--- src/rtl/seq_reg_decoder.sv ---
// seq_reg_decoder: sequence register latch with extend/interrupt-force control and one-hot decodes.
// Define SEQ_REG_INDEX_EN to add the INDEX_VAL port and index the loaded word by it.
module seq_reg_decoder #(
    parameter int WORD_W   = 16,
    parameter int SQ_W     = 3,
    parameter int QC_W     = 2,
    parameter int RUPT_OPC = 0
) (
    input  logic                        SIM_CLK,
    input  logic                        SIM_RST,
    input  logic                        GOJAM,
    input  logic                        NISQ,
    input  logic                        T12,
    input  logic [WORD_W-1:0]           WL,
    input  logic                        EXTPLS,
    input  logic                        INHPLS,
    input  logic                        RELPLS,
    input  logic                        RESUME,
    input  logic                        RUPT_REQ,
`ifdef SEQ_REG_INDEX_EN
    input  logic [WORD_W-1:0]           INDEX_VAL,
`endif
    output logic [SQ_W-1:0]             SQ,
    output logic [QC_W-1:0]             QC,
    output logic                        SQR10,
    output logic                        SQEXT,
    output logic                        FUTEXT,
    output logic                        INHINT,
    output logic                        IIP,
    output logic                        RPTFRC,
    output logic                        LOADED,
    output logic [2**(SQ_W+1)-1:0]      OPDEC,
    output logic [2**QC_W-1:0]          QCDEC
);
    localparam int HDR_W = SQ_W + QC_W + 1;
    localparam int OD_W  = 2**(SQ_W+1);
    localparam int QD_W  = 2**QC_W;

    generate
        if (HDR_W > WORD_W) begin : g_bad_params
            $error("seq_reg_decoder: SQ_W+QC_W+1 must not exceed WORD_W");
        end
    endgenerate

    logic [WORD_W-1:0] w;
    logic [HDR_W-1:0]  hdr;
    logic              load;
    logic              frc;

`ifdef SEQ_REG_INDEX_EN
    assign w = WL + INDEX_VAL;
`else
    assign w = WL;
`endif
    // Only the top HDR_W bits of the word carry instruction fields.
    assign hdr  = HDR_W'(w >> (WORD_W - HDR_W));
    assign load = NISQ & T12;
    assign frc  = load & RUPT_REQ & ~INHINT & ~IIP & ~FUTEXT;

    always_ff @(posedge SIM_CLK) begin
        if (SIM_RST || GOJAM) begin
            SQ     <= '0;
            QC     <= '0;
            SQR10  <= 1'b0;
            SQEXT  <= 1'b0;
            FUTEXT <= 1'b0;
            IIP    <= 1'b0;
            INHINT <= 1'b1;
            RPTFRC <= 1'b0;
            LOADED <= 1'b0;
        end else begin
            INHINT <= INHPLS | (INHINT & ~RELPLS);
            IIP    <= frc | (IIP & ~RESUME);
            RPTFRC <= frc;
            LOADED <= load;
            FUTEXT <= load ? EXTPLS : (FUTEXT | EXTPLS);
            if (frc) begin
                SQ    <= SQ_W'(RUPT_OPC);
                QC    <= '0;
                SQR10 <= 1'b0;
                SQEXT <= 1'b0;
            end else if (load) begin
                SQ    <= hdr[HDR_W-1 -: SQ_W];
                QC    <= hdr[QC_W:1];
                SQR10 <= hdr[0];
                SQEXT <= FUTEXT;
            end
        end
    end

    assign OPDEC = {{(OD_W-1){1'b0}}, 1'b1} << {SQEXT, SQ};
    assign QCDEC = {{(QD_W-1){1'b0}}, 1'b1} << QC;
endmodule

--- config.mk ---
export PLATFORM = ihp-sg13g2
export DESIGN_NAME = seq_reg_decoder
export DESIGN_NICKNAME = d
export VERILOG_FILES = /design/src/rtl/seq_reg_decoder.sv
export SDC_FILE = /design/constraint.sdc
export NUM_CORES = 1
export LEC_CHECK = 0
export BUFFER_PORTS_ARGS = -buffer_cell sg13g2_buf_2
export CORE_AREA = 22 22 85 88
export DETAILED_ROUTE_END_ITERATION = 7
export DIE_AREA = 0 0 107 110
export PLACE_DENSITY = 0.7
export SKIP_CTS_REPAIR_TIMING = 1
export SLEW_MARGIN = 15
export SYNTH_ARGS = -nofsm -noshare
export SYNTH_HDL_FRONTEND = slang
export SYNTH_SLANG_ARGS = --single-unit
export TNS_END_PERCENT = 20
--- constraint.sdc ---
create_clock -name SIM_CLK -period 1.11 [get_ports SIM_CLK]
set_clock_uncertainty 0.15 [all_clocks]
set_input_delay 0.111 -clock SIM_CLK [delete_from_list [all_inputs] [get_ports SIM_CLK]]
set_output_delay 0.111 -clock SIM_CLK [all_outputs]
set_load 0.02 [all_outputs]
# Word-level counts from Yosys, hierarchy flattened
# Cells that the tools add are included.
[totals]
wordCells = 29
in_bits = 26
n_memories = 0
regBits = 12
output_inout_bits = 32
romBits = 0
latch_bits = 0
mem_bits_rw = 0
[op_classes]
n_addsub = 0
n_eq_ne = 0
n_mul = 0
shift = 2
magnitude_cmp = 0
reduce_logical = 2
n_div = 0
n_bitwise = 15
n_mux = 1
[op_table]
columns = ["operator", "count"]
rows = [
  ["<< shifter 1 x 4 -> 16 bit (first input constant)", 1],
  ["AND 1 bit", 7],
  ["inverter 1 bit", 5],
  ["<< shifter 1 x 2 -> 4 bit (first input constant)", 1],
  ["bitwise OR 1 bit", 3],
  ["OR reduction 2 bit", 1],
  ["logical OR 1 bit", 1],
  ["two-way mux 1 bit", 1],
]

# Depth between registers and ports, before layout
# Gate-level depths: netlist (run 1).
[logic_depth]
depth_word = 6
depth_mapped = 4
ltp_nobuf = 3

# Least setup slack after synthesis (run 1)
# OpenSTA, ideal clock, no wires.
[synth_path]
kind = "register -> output"
from = "reg SQEXT"
to = "out OPDEC[9]"
n_path_buf = 0
path_stages_with_launch = 3
setup_slack_ns = 0.187
arrival_ns = 0.662
required_ns = 0.849
path_cell_list = "dfrbpq_1 > nand2_1 > nor3_1"
[synth_via]
elab_chain_cells = 1
[synth_lines]
columns = ["item", "line", "source"]
rows = [
  ["start: declaration", "26", "output logic SQEXT,"],
  ["start signal: assignment", "65", "SQEXT <= 1'b0;"],
  ["start signal: assignment", "81", "SQEXT <= 1'b0;"],
  ["start signal: assignment", "86", "SQEXT <= FUTEXT;"],
  ["<< shifter 1 x 4 -> 16 bit", "91", "assign OPDEC = {{(OD_W-1){1'b0}}, 1'b1} << {SQEXT, SQ};"],
  ["end: declaration", "32", "output logic [2**(SQ_W+1)-1:0] OPDEC,"],
]
# Every way passes these cells.

# Worst setup path in the final report (run 1)
[layout_path]
from = "reg SQEXT"
to = "out OPDEC[0]"
# Same word-level chain as after synthesis.

==> metrics.md, run 1 <==
| Metric | Value |
|---|---|
| Status | finished, final reports clean |
| Post-synth top area cell | dfrbpq_1 |
| Clock root cell | buf_2 |
| Setup CP Type | reg -> out |
| Syn-to-layout area delta | 55.8% |
| Reg2reg path depth | 3 |
| Design Area, Final | approximately 0.0018 mm2 |
| WL Metal3 | 1.57 mm |
| Core ar. | about 0.0040 mm2 |
| Synthesized instance count | 75 |
| Die area | 0.0118 mm2 |
| Mapped cell area | 0.00118 mm2 |
| Multiplexer share of the synthesized area | 0% |
| Initial antenna violation count | 0 |
| Critical path arrival | roughly 0.8 ns |
| CTS Sinks | 12 |
| Worst-path clk slew | about 0.070 ns |
| Top routing layer in use | Metal4 |
| Hold Startpoint | RELPLS |
| R2R Path Start | IIP |
| Synth Register Bits | 12 |
| Worst flop-to-flop path endpoint | SQR10 |
| Final setup fails | 0 |
| Clock buffer depth | 2 |
| Worst Path Buf+Inv | 2 |
| Fin nets | between 150 and 200 |
| DR pass1 iterations | 4 |
| Simple-gate share of the synthesized area | between 40% and 50% |
| Hold Crit Depth | 3 |
| CTS tree | done |
| Post-synthesis xor/xnor area fraction | 0% |
| CP Capture Type | primary output |
| Hold Path End | INHINT |
| Top-area cell type share of the netlist area | ~50% |
| Complex-gate fraction of the synthesized area | a little under 7% |
| Number of port buffers | 47 |
| # DRC | 0 |
| Hold_ws | ~0.018 ns |
| Most frequent cells in the layout | 50 x buf_2, 13 x nor2_1, 12 x tiehi |
| WL Metal4 | 15 um |
| Via density per instance | just under 5 |
| Total Routed Length | 3.50 mm |
| # IOs | 58 |
| Reg-to-reg slack, setup | about 0.20 ns |
| Initial Utilization | 29.2% |
| Die width | about 110 um |
| Antenna Nets Post-Route | 0 |
| Max-fanout violation count | 0 |
| Largest stage delay on the critical path | 0.23 ns |
| Syn_area_per_cell | between 15 and 20 um2 |
| Seq/Total Area, Yosys | between 40% and 50% |
| Max Slew Vio Count | 0 |
| First-pass GRT wire length | 5.10 mm |
| Max Fclk | about 940 MHz |
| Peak supply drop | approximately 4000 uV |
| MaxCap Viol Count | 0 |
| FP Rows | 17 |
| Ys Warns | 1 |
| Final period util | a little over nine tenths |
| Clock latency on the worst-skew pair | 0.17 ns |
| Antenna fix cells | 0 |
| Most used DFF post-synth | dfrbpq_1 |
| Delay-heaviest family, CP | buffers and inverters |
| Share of cells above drive strength 1 | 43.1% |
| Critical path required time | approximately 0.85 ns |
| Dpl cell area | about 0.0017 mm2 |
| Starting DRT DRC Count | 54 |
| Via count | slightly above 700 |
| Largest family of logic cells by synthesized area | simple AND/OR/NAND/NOR gates |
| Startpoint Class | flop |
| Synth unique cells | 19 |
| Min Tclk post-route | around 1.1 ns |
| Pwr Density | about 440 mW/mm2 |
| RePlAce Congestion | 0.533 |
| Max FO, Critical Path | 5 |
| Most common cell after layout, fill and taps aside | buf_2 |
| Avg WL per Cell | between 20 and 25 um |
| Final Hold Viols | 0 |
| Die height | 110 um |
| Slew margin rel. | between 80% and 90% |
| H-tree depth | 1 |
| CTS Buf Count | 3 |
| Synth top area cells | dfrbpq_1 50%, nor3_1 9.2%, nor2_1 8.0% |
| HPWL after DPL | a little under 3 mm |
| Critical-path cell list | buf_1, nor4_2, buf_2 |
| Tap cells | 0 |
| Gr usage total | just over 4% |
| Largest net degree at the start of global routing | 9 |
| Worst min path class | in -> reg |
| Worst-Margin Slew | ~0.26 ns |
| Global route overflow | 0 |
| Cell at the slowest stage of the critical path | dfrbpq_1 |
| DRT Metal2 WL | ~1.9 mm |
| Vias in the first global route | roughly 770 |
| Leakage power | around 0.15 uW |
==> per-layer routing <==
| layer | up-vias | track usage, % |
|---|---|---|
| Metal5 | - | 0 |
| Metal4 | 0 | 0.0817 |
| Metal3 | 4 | 6.31 |
| Metal2 | 310 | 10.3 |
| Metal1 | 398 | - |
==> power by group <==
part / switching (uW) / internal, uW
clock: 83.5 / 54.1
combinational: 44.8 / 41.9
sequential: 6.44 / 587
total: 135 / 683
==> cells by family (layout without fill, tap and decap cells) <==
family                 count (synthesis)  count (layout)
other                                  1              12
AND/OR/NAND/NOR                       51              51
buffers and inverters                  2              60
AO/OA/AOI/OAI                          9               9
flip-flops                            12              12
==> final cells by class <==
type,count,area (um2)
clock buffer,3,27.2
fill,257,2200
multi-input combinational,60,604
sequential,12,593
tie,12,87.1
timing repair buffer,57,526
==> stage by stage <==
stage          total power (uW)  util, %  TNS (ns)  setup slack (ns)  instances
2_1_floorplan               640        -         0             0.187         86
3_3_place_gp                679     42.4         0             0.164        138
3_5_place_dp                680     42.4         0             0.155        138
4_1_cts                     814     43.1   -0.0171           -0.0171        141
5_1_grt                     849     45.5   -0.0405           -0.0350        144
6_report                    818     45.5         0            0.0513        144
==> how the worst max path moves through the flow <==
stage               startpoint        to  slack (ns)  cells after the start
floorplan                SQEXT  OPDEC[9]        0.19                      2
global placement          NISQ     SQ[0]        0.16                      4
detailed placement        NISQ     SQR10        0.15                      4
CTS                      SQ[0]  OPDEC[8]       -0.02                      3
global route             SQEXT  OPDEC[0]       -0.04                      3
finish                   SQEXT  OPDEC[0]        0.05                      3
==> sequential cells by signal, summed over array words and instances (netlist names) <==
register and cells:
FUTEXT 1, LOADED 1, INHINT 1, IIP 1, SQ 3, RPTFRC 1
QC 2, SQR10 1, SQEXT 1
==> worst min-delay path: stages <==
cell,delay [ns]
buf_2,0.05
nor2b_1,0.03
or3_1,0.12
==> cells in the mapped netlist (3+ instances only) <==
library cell and n:
and3_1 6, nor2b_1 3, nor3_1 12, a21oi_1 9, dfrbpq_1 12, nand2_1 3, nand2b_1 6, nor2_1 13
Note: power is estimated with default switching activity, not from simulation.
==> inputs of run 2 (changes only) <==
--- a/config.mk
+++ b/config.mk
@@ -9,7 +9,7 @@
 export CORE_AREA = 22 22 85 88
 export DETAILED_ROUTE_END_ITERATION = 7
 export DIE_AREA = 0 0 107 110
-export PLACE_DENSITY = 0.7
+export PLACE_DENSITY = 0.67
 export SKIP_CTS_REPAIR_TIMING = 1
 export SLEW_MARGIN = 15
 export SYNTH_ARGS = -nofsm -noshare
==> run 2 against run 1 <==
Critical path depth stayed put; via count is 4.1% higher; fmax is 1.7% higher; sequential cell count stayed put; register-to-register slack hardly changed.
==> metrics.md, run 2 (synthesized netlist as in run 1, its figures left out) <==
| Metric | Value |
|---|---|
| Core ar. | 0.00404 mm2 (unchanged) |
| Antenna Nets Post-Route | 0 (unchanged) |
| First-pass GRT wire length | 4.90 mm (-3.8%) |
| Final period util | 93.8% (-1.6 points) |
| Worst min path class | in -> reg |
| Startpoint Class | flop |
| Fillers | 265 (+3.1%) |
| CTS Buf Count | 3 (unchanged) |
| H-tree depth | 1 (unchanged) |
| Most frequent cells in the layout | 50 x buf_2, 13 x nor2_1, 12 x tiehi, 12 x nor3_1, 9 x a21oi_1 |
| Leakage power | 0.145 uW (-1.1%) |
| Slew margin rel. | 88.8% (-0.67 points) |
| # DRC | 0 (unchanged) |
| Global route overflow | 0 (unchanged) |
| Via count | 741 (+4.1%) |
| Reg2reg path depth | 3 (unchanged) |
| Most flops, register | SQ |
| Share of cells above drive strength 1 | 42.4% (-0.69 points) |
| Number of port buffers | 47 (unchanged) |
| Die height | 110 um (unchanged) |
| Min Tclk post-route | 1.04 ns (-0.0173 ns) |
| Max Fclk | 960 MHz (+1.7%) |
| Avg WL per Cell | 23.7 um (-2.5%) |
| Status | finished, final reports clean |
| Total Routed Length | 3.41 mm (-2.5%) |
| Largest regs | SQ: 3 flops, QC: 2 flops |
| Hold Crit Depth | 3 (unchanged) |
| Critical path arrival | 0.78 ns (-0.02 ns) |
| Initial antenna violation count | 0 (unchanged) |
| RSZ-0062 raised after global routing | true |
| Pwr Density | 450 mW/mm2 (+1.2%) |
| Final Hold Viols | 0 (unchanged) |
| Syn-to-layout area delta | 53.7% |
| Most common cell after layout, fill and taps aside | buf_2 |
| Setup_tns | 0 ns (unchanged) |
| Clock latency on the worst-skew pair | 0.16 ns (about the same) |
| Largest net degree at the start of global routing | 9 (unchanged) |
| Die width | 107 um (unchanged) |
| Peak supply drop | 2560 uV (-34%) |
| Final setup fails | 0 (unchanged) |
| Fin nets | 172 (unchanged) |
| Tap cells | 0 (unchanged) |
| Clock buffer depth | 2 (unchanged) |
| Max-fanout violation count | 0 (unchanged) |
| Vias in the first global route | 712 (-7.7%) |
| Clock root cell | buf_2 |
| Critical path required time | 0.85 ns (about the same) |
| # IOs | 58 (unchanged) |
| Utilization after layout | 44.9% (-0.63 points) |
| CP Capture Type | primary output |
| MaxCap Viol Count | 0 (unchanged) |
| Setup CP Type | reg -> out |
| RePlAce Congestion | 0.535 (+0.30%) |
| Gr usage total | 3.92% (-0.15 points) |
| CTS Sinks | 12 (unchanged) |
| Initial Utilization | 29.2% (unchanged) |
| Die area | 0.0118 mm2 (unchanged) |
| Worst-path clk slew | 0.07 ns (about the same) |
| Max Slew Vio Count | 0 (unchanged) |
| FP Rows | 17 (unchanged) |
| CTS tree | done |
| HPWL after DPL | 2.93 mm (about the same) |
| DR pass1 iterations | 4 (unchanged) |
| Via density per instance | 5.15 (+4.1%) |
| Max FO, Critical Path | 5 (unchanged) |
| Starting DRT DRC Count | 60 (+11%) |
| Max FFs per register | 3 (unchanged) |
| Antenna fix cells | 0 (unchanged) |
| Worst-Margin Slew | 0.281 ns (+0.0169 ns) |
[run 2: cell types whose count changed in the layout (fill, tap and decap cells not counted), sizes merged]
cell         change
buf              +1
dlygate4sd3      -1
[run 2: critical path, stage by stage, from the launching register on]
cell,delay (ns)
dfrbpq_2,0.22
nand2b_2,0.14
nor3_1,0.11
buf_2,0.13
[run 2: worst paths after layout]
path | start | end | slack (ns)
worst max register to register | IIP | SQ[0] | 0.19
worst max-delay path | SQ[1] | OPDEC[4] | 0.07
worst min register to register | SQR10 | SQR10 | 0.19
worst min-delay path | RESUME | IIP | 0.005
[run 2: layout make-up]
class	count	area, um2	area share [%]
Multi-Input combinational cell	60	586	32.3
Sequential cell	12	595	32.8
Clock buffer	3	27.2	1.50
Tie cell	12	87.1	4.80
Timing Repair Buffer	57	517	28.5
[run 2: metrics by stage]
stage	setup slack [ns]	hold slack, ns	instance area [um2]	cells	total power (uW)
6_report	0.0686	0.00500	1810	144	816
3_3_place_gp	0.179	0.123	1720	139	680
4_1_cts	0.0253	-0.0493	1750	142	815
5_1_grt	-0.00835	0.00200	1810	144	842
2_1_floorplan	0.187	0.0555	1260	86	640
3_5_place_dp	0.191	0.133	1720	139	681
[run 2: routing by layer]
| layer | track usage [%] | part of all wire (%) | vias up | wire [um] |
|---|---|---|---|---|
| Metal1 | - | - | 395 | - |
| Metal2 | 11.1 | 56 | 330 | 1910 |
| Metal3 | 5.25 | 41 | 16 | 1400 |
| Metal4 | 0 | 2.7 | 0 | 92 |
| Metal5 | 0 | 0 | - | 0 |
[run 2: where the power goes]
| group | switching, uW | internal [uW] | total (uW) |
|---|---|---|---|
| sequential | 5.99 | 587 | 593 |
| clock | 84.5 | 54.1 | 139 |
| combinational | 44.2 | 40.0 | 84.2 |
| total | 135 | 681 | 816 |
==> inputs of run 3 (changes only) <==
--- a/config.mk
+++ b/config.mk
@@ -6,9 +6,9 @@
 export NUM_CORES = 1
 export LEC_CHECK = 0
 export BUFFER_PORTS_ARGS = -buffer_cell sg13g2_buf_2
-export CORE_AREA = 22 22 85 88
+export CORE_AREA = 30 30 93 96
 export DETAILED_ROUTE_END_ITERATION = 7
-export DIE_AREA = 0 0 107 110
+export DIE_AREA = 0 0 123 126
 export PLACE_DENSITY = 0.67
 export SKIP_CTS_REPAIR_TIMING = 1
 export SLEW_MARGIN = 15
==> run 3 against run 2 <==
Sequential power barely moved; power fell by 0.45%; final cell count fell by 0.69%; critical path depth did not move; fmax fell by 0.16%; sequential cell count did not move; non-clock buffer count fell by 1; core utilization rose by 0.12 points; clock power fell by 4%; sequential share of layout area barely moved; register-to-register slack barely moved.
==> metrics.md, run 3 (synthesized netlist as in run 1, its figures left out) <==
| Metric | Value |
|---|---|
| Clock power frac | 16.6% (-0.4 points) |
| Tap cells | 0 (unchanged) |
| Worst Path Buf+Inv | 2 (+1) |
| PnR Total Power | 812 uW (-0.45%) |
| Worst-path clk slew | 0.07 ns (about the same) |
| # DRC | 0 (unchanged) |
| Fin nets | 171 (-0.58%) |
| Critical path arrival | 0.78 ns (about the same) |
| Antenna Nets Post-Route | 0 (unchanged) |
| Critical path required time | 0.85 ns (about the same) |
| Utilization after layout | 45.0% (+0.12 points) |
| Final setup fails | 0 (unchanged) |
| Switching Fraction | 16.1% (-0.44 points) |
| CTS Sinks | 12 (unchanged) |
| Number of port buffers | 47 (unchanged) |
| Clock root cell | buf_2 |
| Status | finished, final reports clean |
| RePlAce Congestion | 0.590 (+10%) |
| Cell count after placement | 137 (-1.4%) |
| Design Area, Final | 0.00180 mm2 (-0.50%) |
| Setup CP Type | reg -> out |
| Final period util | 94.0% (+0.15 points) |
| CTS Buf Count | 3 (unchanged) |
| Worst-Margin Slew | 0.271 ns (-0.0101 ns) |
| Max Slew Vio Count | 0 (unchanged) |
| Register share of total power | 72.9% (+0.2 points) |
| Final Hold Viols | 0 (unchanged) |
| Initial antenna violation count | 0 (unchanged) |
| Max-fanout violation count | 0 (unchanged) |
| Logic gate share of total power | 10.5% (+0.2 points) |
| Core ar. | 0.00401 mm2 (-0.76%) |
| Slew margin rel. | 89.2% (+0.40 points) |
| Most flops, register | SQ |
| Total Routed Length | 3.77 mm (+11%) |
| Sw Pwr | 131 uW (-3.1%) |
| Global route overflow | 0 (unchanged) |
| Gr usage total | 3.31% (-0.61 points) |
| Starting DRT DRC Count | 41 (-32%) |
| Largest stage delay on the critical path | 0.22 ns (about the same) |
| Most frequent cells in the layout | 50 x buf_2, 13 x nor2_1, 12 x tiehi, 12 x nor3_1, 10 x dfrbpq_1 |
| Non-Filler Instances | 143 (-0.69%) |
| Leakage power | 0.143 uW (-1.4%) |
| Largest regs | SQ: 3 flops, QC: 2 flops |
| Die height | 126 um (+15%) |
| CP Capture Type | primary output |
| Max Fclk | 959 MHz (-0.16%) |
| Min Tclk post-route | 1.04 ns (+0.00168 ns) |
| H-tree depth | 1 (unchanged) |
| Die area | 0.0155 mm2 (+32%) |
| Pwr Density | 450 mW/mm2 (about the same) |
| Cell at the slowest stage of the critical path | dfrbpq_2 |
| CTS tree | done |
| Startpoint Class | flop |
| Syn-to-layout area delta | 52.9% |
| Clock latency on the worst-skew pair | 0.16 ns (about the same) |
| MaxCap Viol Count | 0 (unchanged) |
| RSZ-0062 raised after global routing | true |
| Antenna fix cells | 0 (unchanged) |
| FP Rows | 17 (unchanged) |
| Max FO, Critical Path | 6 (+1) |
| Avg WL per Cell | 26.4 um (+11%) |
| Initial Utilization | 29.4% (+0.22 points) |
| Peak supply drop | 5220 uV (+100%) |
| First-pass GRT wire length | 5.48 mm (+12%) |
| Critical-path cell list | buf_1, nor4_1, buf_2 |
| Clock buffer depth | 2 (unchanged) |
| Die width | 123 um (+15%) |
| Via count | 720 (-2.8%) |
| Largest net degree at the start of global routing | 9 (unchanged) |
| Int Pwr | 681 uW (about the same) |
| Vias in the first global route | 744 (+4.5%) |
| Via density per instance | 5.03 (-2.2%) |
| Max FFs per register | 3 (unchanged) |
| Delay-heaviest family, CP | buffers and inverters |
| Most common cell after layout, fill and taps aside | buf_2 |
| # IOs | 58 (unchanged) |
| Share of cells above drive strength 1 | 39.9% (-2.5 points) |
| Worst min path class | in -> reg |
| DR pass1 iterations | 4 (unchanged) |
| Dpl cell area | 0.00171 mm2 (-0.84%) |
run 3: changes by cell type in the layout (fill, tap and decap cells not counted), sizes merged:
cell / previous run / this run
dlygate4sd3: 2 / 3
buf: 58 / 56
run 3: worst min-delay path, stage by stage:
cell and delay (ns):
buf_2 0.09, nand2_2 0.06, nor2_1 0.03
run 3: layer usage:
layer   track usage (%)  routed length, um  up-vias
Metal1                -                  -      393
Metal2             8.49               1990      312
Metal3             5.18               1690       15
Metal4                0                 90        0
Metal5                0                  0        -
run 3: power by group through the flow:
stage               registers [uW]  logic (uW)  clock network (uW)
finish                         592        85.5                 134
detailed placement             602        78.9                   0
floorplan                      607        33.5                   0
CTS                            590        79.0                 141
global route                   591        94.0                 159
global placement               601        77.5                   0
run 3: area by class of cell:
cell class,count,area (um2)
Sequential cell,12,591
Fill cell,268,2210
Timing Repair Buffer,56,519
Multi-Input combinational cell,60,579
Tie cell,12,87.1
Clock buffer,3,27.2
run 3: through the flow:
| step | setup slack (ns) | TNS [ns] | hold WS, ns |
|---|---|---|---|
| floorplan | 0.187 | 0 | 0.0555 |
| global placement | 0.150 | 0 | 0.122 |
| detailed placement | 0.135 | 0 | 0.132 |
| CTS | 0.0344 | 0 | -0.0462 |
| global route | -0.0173 | -0.0345 | 0.0111 |
| finish | 0.0669 | 0 | 0.0158 |
run 3: worst paths after layout:
check                           start        to  slack (ns)  cells after the start
worst max-delay path            SQ[2]  OPDEC[0]        0.07                      3
worst min-delay path             NISQ    LOADED        0.02                      3
worst max register to register    IIP     SQR10        0.20                      3
worst min register to register    IIP       IIP        0.17                      2
